### src/rtl/cd6_div_pkg.sv
// Shared constants and types for the cd6 sequential restoring divider.
package cd6_div_pkg;

  localparam int DEF_DW = 12;
  localparam int DEF_VW = 4;
  localparam int DEF_QW = 8;
  localparam int CNT_W  = $clog2(DEF_QW);

  typedef enum logic [1:0] {
    IDLE,
    CALC,
    DONE
  } div_state_t;

endpackage

### src/rtl/cd6_div_step.sv
// One combinational restoring-division step: shift in a dividend bit, trial-subtract the divisor.
module cd6_div_step #(
  parameter int VW = 4
) (
  input  logic [VW-1:0] p,
  input  logic          bit_in,
  input  logic [VW-1:0] divisor,
  output logic [VW-1:0] p_next,
  output logic          q_bit
);

  logic [VW:0] t;

  // A kept remainder is always below the divisor, so it fits back into VW bits.
  always_comb begin
    t      = {p, bit_in};
    q_bit  = (t >= {1'b0, divisor});
    p_next = q_bit ? VW'(t - {1'b0, divisor}) : t[VW-1:0];
  end

endmodule

### src/rtl/cd6_seq_divider.sv
// Sequential restoring divider: DW-bit product / VW-bit operand -> QW-bit quotient, VW-bit remainder.
// Optional feature macro CD6_DIV_SELFCHECK_EN adds a registered chk_err multiply-back check.
import cd6_div_pkg::*;

module cd6_seq_divider #(
  parameter int DW = DEF_DW,
  parameter int VW = DEF_VW,
  parameter int QW = DEF_QW
) (
  input  logic          clk,
  input  logic          rst,
  input  logic          in_valid,
  output logic          in_ready,
  input  logic [DW-1:0] dividend,
  input  logic [VW-1:0] divisor,
  output logic          out_valid,
  input  logic          out_ready,
  output logic [QW-1:0] quotient,
  output logic [VW-1:0] remainder,
  output logic          ovf,
  output logic          dbz
`ifdef CD6_DIV_SELFCHECK_EN
  ,
  output logic          chk_err
`endif
);

  div_state_t state, next_state;

  logic [VW-1:0]    divisor_r;
  logic [QW-1:0]    lo_sh;
  logic [VW-1:0]    p_r;
  logic [CNT_W-1:0] cnt;
  logic [VW-1:0]    p_next;
  logic             q_bit;
  logic [VW-1:0]    hi;
  logic             last_step;

  assign hi        = dividend[DW-1:QW];
  assign last_step = (cnt == CNT_W'(QW - 1));

  cd6_div_step #(.VW(VW)) u_step (
    .p       (p_r),
    .bit_in  (lo_sh[QW-1]),
    .divisor (divisor_r),
    .p_next  (p_next),
    .q_bit   (q_bit)
  );

  always_ff @(posedge clk or posedge rst) begin
    if (rst) state <= IDLE;
    else     state <= next_state;
  end

  // Zero divisor and oversized quotient both skip the iteration and finish immediately.
  always_comb begin
    next_state = state;
    in_ready   = 1'b0;
    out_valid  = 1'b0;
    case (state)
      IDLE: begin
        in_ready = 1'b1;
        if (in_valid) begin
          if (divisor == '0 || hi >= divisor) next_state = DONE;
          else                                next_state = CALC;
        end
      end
      CALC: if (last_step) next_state = DONE;
      DONE: begin
        out_valid = 1'b1;
        if (out_ready) next_state = IDLE;
      end
      default: next_state = IDLE;
    endcase
  end

`ifdef CD6_DIV_SELFCHECK_EN
  logic [DW-1:0] dividend_r;
  logic [QW-1:0] q_final;
  logic          chk_next;

  always_comb begin
    q_final  = {quotient[QW-2:0], q_bit};
    chk_next = (({{VW{1'b0}}, q_final} * {{QW{1'b0}}, divisor_r})
               + {{QW{1'b0}}, p_next}) != dividend_r;
  end

  always_ff @(posedge clk or posedge rst) begin
    if (rst) begin
      dividend_r <= '0;
      chk_err    <= 1'b0;
    end else begin
      case (state)
        IDLE: if (in_valid) begin
          dividend_r <= dividend;
          chk_err    <= 1'b0;
        end
        CALC: if (last_step) chk_err <= chk_next;
        DONE: if (out_ready) chk_err <= 1'b0;
        default: chk_err <= 1'b0;
      endcase
    end
  end
`endif

  // Quotient bits shift in at the LSB; eight steps fully overwrite any stale contents.
  always_ff @(posedge clk or posedge rst) begin
    if (rst) begin
      divisor_r <= '0;
      lo_sh     <= '0;
      p_r       <= '0;
      cnt       <= '0;
      quotient  <= '0;
      remainder <= '0;
      ovf       <= 1'b0;
      dbz       <= 1'b0;
    end else begin
      case (state)
        IDLE: if (in_valid) begin
          divisor_r <= divisor;
          lo_sh     <= dividend[QW-1:0];
          p_r       <= hi;
          cnt       <= '0;
          if (divisor == '0) begin
            dbz       <= 1'b1;
            ovf       <= 1'b0;
            quotient  <= '1;
            remainder <= dividend[VW-1:0];
          end else if (hi >= divisor) begin
            dbz       <= 1'b0;
            ovf       <= 1'b1;
            quotient  <= '1;
            remainder <= '0;
          end else begin
            dbz <= 1'b0;
            ovf <= 1'b0;
          end
        end
        CALC: begin
          p_r      <= p_next;
          lo_sh    <= {lo_sh[QW-2:0], 1'b0};
          quotient <= {quotient[QW-2:0], q_bit};
          cnt      <= cnt + 1'b1;
          if (last_step) remainder <= p_next;
        end
        DONE: if (out_ready) begin
          ovf <= 1'b0;
          dbz <= 1'b0;
        end
        default: ;
      endcase
    end
  end

endmodule

### config.mk
export PLATFORM = asap7
export DESIGN_NAME = cd6_seq_divider
export DESIGN_NICKNAME = d
export VERILOG_FILES = /design/src/rtl/cd6_div_pkg.sv /design/src/rtl/cd6_div_step.sv /design/src/rtl/cd6_seq_divider.sv
export SDC_FILE = /design/constraint.sdc
export NUM_CORES = 1
export LEC_CHECK = 0
export BUFFER_PORTS_ARGS = -buffer_cell BUFx2_ASAP7_75t_R
export CAP_MARGIN = 20
export CORE_UTILIZATION = 57
export CORNER = TC
export CTS_BUF_LIST = BUFx8_ASAP7_75t_R BUFx16f_ASAP7_75t_R
export DETAILED_ROUTE_END_ITERATION = 10
export GPL_TIMING_DRIVEN = 0
export HOLD_SLACK_MARGIN = 12.0
export PLACE_DENSITY = 0.83
export SLEW_MARGIN = 20
export SYNTH_ARGS = -nofsm -noshare
export SYNTH_HDL_FRONTEND = slang
export SYNTH_SLANG_ARGS = --single-unit
### constraint.sdc
# times in ps, capacitances in fF
create_clock -name clk -period 300 [get_ports clk]
set_clock_uncertainty 15 [all_clocks]
set_input_delay 60 -clock clk [delete_from_list [all_inputs] [get_ports clk]]
set_output_delay 60 -clock clk [all_outputs]
set_load 1 [all_outputs]
; ---- Word-level counts from Yosys, hierarchy flattened
; Index checks and enable logic that the tools add are counted.
[totals]
register_bits = 35
elab_cells = 62
out_inout_bits = 16
inputBits = 20
[classes]
add_sub_neg = 2
order_cmp = 2
muxes = 31
n_eq_ne = 7
reduce_logical = 11
[op_table]
columns = operator, n
row1 = $mux W8, 4
row2 = $pmux W8 S2, 2
row3 = $mux W4, 6
row4 = $pmux W4 S2, 2
row5 = $reduce_and A3 Y1, 3
row6 = $mux W1, 8
row7 = $mux W2, 4
row8 = $ne A2 B2 Y1 const B, 3
row9 = $pmux W2 S3, 1
row10 = $pmux W3 S2, 1
row11 = $ge A5 B4 Y1, 1
row12 = $ge A4 B4 Y1, 1
row13 = $logic_not A4 Y1, 1
row14 = $pmux W1 S2, 2
row15 = $reduce_and A2 Y1, 2
row16 = $reduce_and A4 Y1, 1
row17 = $reduce_bool A2 Y1, 2
row18 = $sub A4 B4 Y4, 1
row19 = $add A3 B1 Y3 const B, 1
row20 = $eq A3 B3 Y1 const B, 1
row21 = $mux W3, 1
row22 = $ne A3 B3 Y1 const B, 1
row23 = $eq A2 B1 Y1 const B, 1
row24 = $eq A2 B2 Y1 const B, 1
row25 = other kinds (2), 2

; ---- Depth between registers and ports, before layout
; Gate-level depths: netlist of run 1.
[logic_depth]
depth_word = 5
mapped_depth = 8
ltp_nobuf = 8

; ---- Modules after synthesis
; From an unflattened synthesis of run 1, not the netlist that was laid out.
[hier_totals]
hier_cells = 216
area_unflattened_um2 = 30.458
[modules_own_cells]
columns = mod, cells_per_inst, seq_area_each_um2, instances, area_per_inst_um2
row1 = cd6_seq_divider, 186, 13.268, 1, 27.498
row2 = cd6_div_step, 30, 0.000, 1, 2.960

; ---- Worst setup path after synthesis of run 1
; No wires, ideal clock.
[synth_timing]
path_type = register -> register
from = register divisor_r[0]
to = register remainder[2]
synth_period_minus_slack_ps = 280.1
setup_slack_ps = 19.9
required_time_ps = 256.5
arrival_ps = 236.6
stages_incl_launch_ff = 9
setup_time_ps = 28.5
n_path_buf = 0
path_cell_list = DFFASRHQNx1 -> INVx2 -> NAND2x1 -> FAx1 -> XNOR2x2 -> XNOR2x2 -> AND2x2 -> AOI21x1 -> AOI22x1
[synth_via]
elab_chain_len = 4
elab_cells_between_ends = 5
cone_classes = add/sub: 1 / order compare: 1 / mux: 3
[synth_lines]
columns = item, line
row1 = from (decl), cd6_seq_divider.sv:30  ; logic [VW-1:0] divisor_r;
row2 = from (signal assigned), cd6_seq_divider.sv:120  ; divisor_r <= divisor;
row3 = $sub A4 B4 Y4 / $ge A5 B4 Y1 (equally long branches), "cd6_div_step.sv:18, cd6_div_step.sv:17"
row4 = $mux W4 *, cd6_div_step.sv:18  ; p_next = q_bit ? VW'(t - {1'b0, divisor}) : t[VW-1:0];
row5 = $mux W4 *, cd6_seq_divider.sv:144  ; if (last_step) remainder <= p_next;
row6 = $pmux W4 S2 *, cd6_seq_divider.sv:118  ; case (state)
row7 = to (signal assigned), cd6_seq_divider.sv:128  ; remainder <= dividend[VW-1:0];
row8 = to (signal assigned), cd6_seq_divider.sv:144
row9 = to (decl), cd6_seq_divider.sv:19  ; output logic [VW-1:0] remainder,
; Mark *: on every way between the ends. The rest lies on a longest branch, timed or not. The select of a mux whose other input is x is not followed.
; A chain may end at the register's enable or synchronous reset.

; ---- Worst setup path after layout of run 1
[layout_timing]
from = register divisor_r[0]
to = register p_r[2]
[layout_via]
elab_chain_len = 3
elab_cells_between_ends = 4
cone_classes = add/sub: 1 / order compare: 1 / mux: 2
[layout_lines]
columns = item, line
row1 = $sub A4 B4 Y4 / $ge A5 B4 Y1 (equally long branches), "cd6_div_step.sv:18, cd6_div_step.sv:17"
row2 = $mux W4 *, cd6_div_step.sv:18
row3 = $pmux W4 S2 *, cd6_seq_divider.sv:118
row4 = to (signal assigned), cd6_seq_divider.sv:122  ; p_r <= hi;
row5 = to (signal assigned), cd6_seq_divider.sv:140  ; p_r <= p_next;
row6 = to (decl), cd6_seq_divider.sv:32  ; logic [VW-1:0] p_r;
; Mark *: on every way between the ends. The rest lies on a longest branch, timed or not.

==> out/metrics.cfg, run 1 <==
[timing]
rsz0062_at_grt = no
period_needed_ps = 291
post-route-period-util = 0.970
hold_violations = 0
setup_tns_ps = 0
slew_headroom = 0.520
tightest_slew_ps = 154
fmax_mhz = 3440
drv_slew = 0
setup_viol = 0

[logic_synthesis]
syn_area_per_cell_um2 = 0.144
ys.warnings.count = 1
synthFlopType = DFFASRHQNx1
synth_top_cell_by_area = DFFASRHQNx1
synth_seq_cells = 35
yosysSeqAreaShare = 0.455
synth_top_area_frac = 0.455
yosys-top-cells-area = DFFASRHQNx1, NAND2x1, AOI22x1
syn_inst = 202
async_flop_share = 1.00
netlist_area_um2 = 29.2
ys_types = 35

[hold_path]
holdPathStages = 2
hold_path.class = input port to flip-flop

[pwr]
power_density_nw_per_um2 = 22700
ir_worst_vdd_uv = 4840
leakagePower_uw = 0.0247

[grt]
gr-total-overflow = 0
grt_use_total = 0.0816
grt_pass1_vias = 1939
grt_max_degree = 36
grt_pass1_wl_um = 884

[critical_path]
worst-path-max-fanout = 3
crit_end = p_r[2]
reg2reg_from = divisor_r[0]
path_cells = INVx2 -> NAND2x1 -> FAx1 -> XNOR2x2 -> XNOR2x2 -> AND2x2 -> AOI21x1 -> AOI22x1
rr_worst_depth = 8
cp_common_cell = XNOR2x2
slowest_delay_ps = 72
crit_required_ps = 311
worst_setup_path_end_kind = flip-flop
slowest_stage = DFFASRHQNx1
worstPathArrival_ps = 302
crit_start = divisor_r[0]
critPathKind = flip-flop to flip-flop
r2r_end = p_r[2]
start_kind = flip-flop
r2r_slack_ps = 9

[clock_tree]
ctsHoldBuffers = 0
numClockSinks = 35
numCtsBuffers = 5
clock_path_buffers = 2
root_buffer = BUFx8
cts.clk_slew.worst_paths_ps = 14
clock_latency_ps = 46
ctsResizeCount = 0
h-tree-depth = 2
cts_setup_buffers = 0
cts_tree = done

[finish]
drive_gt1_frac = 0.337
utilization = 0.719
fin_nets = 300
syn2layout_area_growth_pct = 23.4
final_common_cell = BUFx2
fillers = 270
antenna_cells = 0
final_cell_mix = BUFx2, DFFASRHQNx1, TIEHIx1

[drt]
vias = 2144
dr.pass1.iters = 2
viasPerCell = 6.48
wl_m4_um = 60
antenna_left = 0
routed-wl-m3_um = 272
drc = 0
finalWirelength_um = 545
dr.first_iter.drc_count = 40
wl_per_cell_um = 1.65
wl_m2_um = 189

[die]
die_h_um = 9.15
dieArea_um2 = 83.8
io_pins = 36
start_util = 0.583
core-area_um2 = 50.0
die_w_um = 9.15
core.rowCount = 26

[placed_design]
dp_hpwl_um = 419
io_buffer_count = 35
place.gp.congestion = 0.524

[job]
cap_violations = 0

[run_status]
outcome = complete, no violations

## cell usage after synthesis, types with 2 or more instances
library cell,number
DFFASRHQNx1,35
AND3x1,5
BUFx2,6
AND2x2,6
NOR2x1,4
OAI21x1,2
INVx2,2
AO22x1,2
OR5x1,2
NAND2x1,22
OR3x1,5
OA21x2,13
INVx1,30
AND4x1,2
OA22x2,2
AOI21x1,10
OR4x1,2
OR2x2,2
BUFx6f,3
OA211x2,8
AOI22x1,13
AO21x1,12
XNOR2x2,2
## metal layers
layer / up-vias / track usage / part of all wire
M3: 138 / 0.158 / 0.50
M1: 806 / - / -
M2: 1170 / 0.182 / 0.35
M7: - / 0 / 0
M4: 30 / 0.0283 / 0.11
M5: 0 / 0.0310 / 0.040
M6: 0 / 0 / 0
## layout make-up
class | instances | area [um2] | share of cell area
plain buffers | 9 | 0.875 | 0.0243
flip-flops and latches | 35 | 13.3 | 0.369
clock inverters | 1 | 0.0583 | 0.00162
inverters | 33 | 1.52 | 0.0421
clock buffers | 6 | 1.05 | 0.0292
multi-input cells | 124 | 13.5 | 0.375
well taps | 52 | 1.52 | 0.0421
repair buffers | 36 | 2.70 | 0.0749
tie cells | 35 | 1.53 | 0.0425
## sequential cells by signal, summed over array words and instances, names as in the netlist
register / cells
dbz: 1
divisor_r: 4
ovf: 1
p_r: 4
lo_sh: 8
cnt: 3
quotient: 8
remainder: 4
state: 2
## critical path, delay by kind of cell (launching register included)
kind                     cells  cell delay, ps
AO/OA/AOI/OAI                2              33
XOR/XNOR                     2              69
adder cells (fa/ha/maj)      1              28
buffers and inverters        1              18
flip-flops                   1              72
AND/OR/NAND/NOR              2              34
## how the worst min path moves through the flow
stage | to | startpoint
floorplan | ovf | ovf
global placement | lo_sh[2] | lo_sh[2]
CTS | lo_sh[0] | dividend[0]
global route | lo_sh[0] | dividend[0]
detailed placement | lo_sh[2] | lo_sh[2]
finish | lo_sh[0] | dividend[0]
## cell families after synthesis
family,synth area share
XOR/XNOR,0.0165
flip-flops,0.455
other,0.00150
adder cells (fa/ha/maj),0.00700
buffers and inverters,0.0815
AND/OR/NAND/NOR,0.163
AO/OA/AOI/OAI,0.276
## metrics by stage
step	setup WS (ps)	instances	hold slack (ps)	instance area, um2	power (uW)
floorplan	19.9	236	39.8	30.7	630
global placement	7.42	323	41.4	34.7	694
detailed placement	3.71	323	42.4	34.7	700
CTS	6.64	330	22.7	35.9	813
global route	0.136	331	22.1	36.0	846
finish	9.12	331	23.1	36.0	818
## power by group
group	total, uW	internal (uW)	switching, uW	leakage, uW
logic	428	207	221	0.0168
clock network	114	68.6	45.3	0.00148
registers	277	222	55.1	0.00645
total	818	497	321	0.0247
Note: power is estimated with default switching activity, not from simulation.
==> run 2, diff against run 1 <==
Settings changed: REMOVE_ABC_BUFFERS set to 1.
==> out/metrics.cfg, run 2 (synthesis gave the netlist of run 1 again) <==
[run_status]
outcome = complete, no violations

[critical_path]
crit_required_ps = 326
rr_worst_depth = 5
critPathKind = flip-flop to flip-flop
r2r_end = remainder[1]
path_cells = AND2x4 -> AO21x1 -> AO21x2 -> OR2x2 -> OA21x2
slowest_delay_ps = 91
slowest_stage = DFFASRHQNx1
worst_setup_path_end_kind = flip-flop
reg2reg_from = state[1]
r2r_slack_ps = 6
worstPathArrival_ps = 320
start_kind = flip-flop
worst-path-max-fanout = 13

[grt]
grt_max_degree = 36
gr-total-overflow = 0
grt_use_total = 0.0835
grt_pass1_wl_um = 901
grt_pass1_vias = 1959

[die]
die_h_um = 9.15
core-area_um2 = 50.0
core.rowCount = 26
dieArea_um2 = 83.8
io_pins = 36
start_util = 0.583
die_w_um = 9.15

[finish]
drive_gt1_frac = 0.327
final_cell_area_um2 = 35.2
fillers = 274
biggestRegsByFlops = lo_sh (8), quotient (8)
antenna_cells = 0
fin_nets = 292
final_cell_mix = DFFASRHQNx1, TIEHIx1, BUFx2
syn2layout_area_growth_pct = 20.6

[timing]
tightest_slew_ps = 153
fmax_mhz = 3410
setup_viol = 0
period_needed_ps = 294
drv_slew = 0
slew_headroom = 0.522
rsz0062_at_grt = no
hold_violations = 0
post-route-period-util = 0.978

[drt]
wl_per_cell_um = 1.68
dr.first_iter.drc_count = 38
vias = 2070
drc = 0
viasPerCell = 6.39
finalWirelength_um = 543
dr.pass1.iters = 4
antenna_left = 0

[hold_path]
hold_start = dividend[0]
hold_path.class = input port to flip-flop
holdPathEnd = lo_sh[0]
holdPathStages = 2

[clock_tree]
cts_tree = done
clock_path_buffers = 2
clock_latency_ps = 47
numCtsBuffers = 5
root_buffer = BUFx8
ctsHoldBuffers = 0
h-tree-depth = 2
numClockSinks = 35
cts.clk_slew.worst_paths_ps = 15

[pwr]
swShare = 0.405
p_seq_frac = 0.359
ir_worst_vdd_uv = 5330
pwr-share-clk = 0.137
p_comb_frac = 0.504
power_density_nw_per_um2 = 22400
power.total_uw = 789
switchingPower_uw = 320
power.internal_uw = 469
leakagePower_uw = 0.0234

[placed_design]
place_area_um2 = 33.9
place.gp.congestion = 0.531
io_buffer_count = 35
dp_hpwl_um = 406

[job]
cap_violations = 0

==> run 2: worst max-delay path by stage <==
stage                       startpoint            to  slack [ps]  cells past startpoint
after floorplan               state[0]  remainder[0]         -30                      6
after global routing          state[1]  remainder[1]         0.3                      5
final                         state[1]  remainder[1]           6                      5
after global placement        state[0]  remainder[1]         -68                      6
after detailed placement      state[0]  remainder[1]         -71                      6
after CTS                 divisor_r[0]  remainder[2]           7                      8
==> run 2: layout make-up <==
class	instances	area, um2	area share
multi-input cells	124	13.6	0.386
repair buffers	37	2.73	0.0775
inverters	33	1.52	0.0431
flip-flops and latches	35	13.3	0.377
well taps	52	1.52	0.0431
clock inverters	3	0.190	0.00539
tie cells	35	1.53	0.0435
clock buffers	5	0.875	0.0249
==> run 2: through the flow <==
step	hold WS (ps)	utilization	TNS (ps)	cells	setup slack (ps)
global route	22.3	0.703	0	324	0.329
floorplan	39.8	-	-119	227	-30.0
detailed placement	41.9	0.677	-519	314	-71.0
CTS	22.1	0.703	0	324	6.67
finish	23.0	0.703	0	324	6.48
global placement	41.3	0.677	-471	314	-67.6
==> run 2: per-layer routing <==
layer  vias to the layer above  global-route usage  routed length, um
M1                         791                   -                  -
M2                        1109               0.180                174
M3                         139               0.166                284
M4                          31              0.0297                 59
M5                           0              0.0330                 25
M6                           0                   0                  0
M7                           -                   0                  0
==> run 2: critical path: cells and delay by family (launching register included) <==
family | cells | cell delay, ps
flops | 1 | 91
compound gates | 3 | 99
simple gates | 2 | 77
==> run 2: power by group through the flow <==
stage	clock (uW)	combinational, uW	sequential [uW]
after floorplan	0	324	279
after global placement	0	382	286
after detailed placement	0	386	288
after CTS	109	397	283
after global routing	113	418	288
final	108	398	283
==> run 2: timing repair <==
item	CTS	global route
endpoints found under the setup margin	16	0
setup buffers	2	0
hold endpoints to repair	0	0
resized for setup	3	0
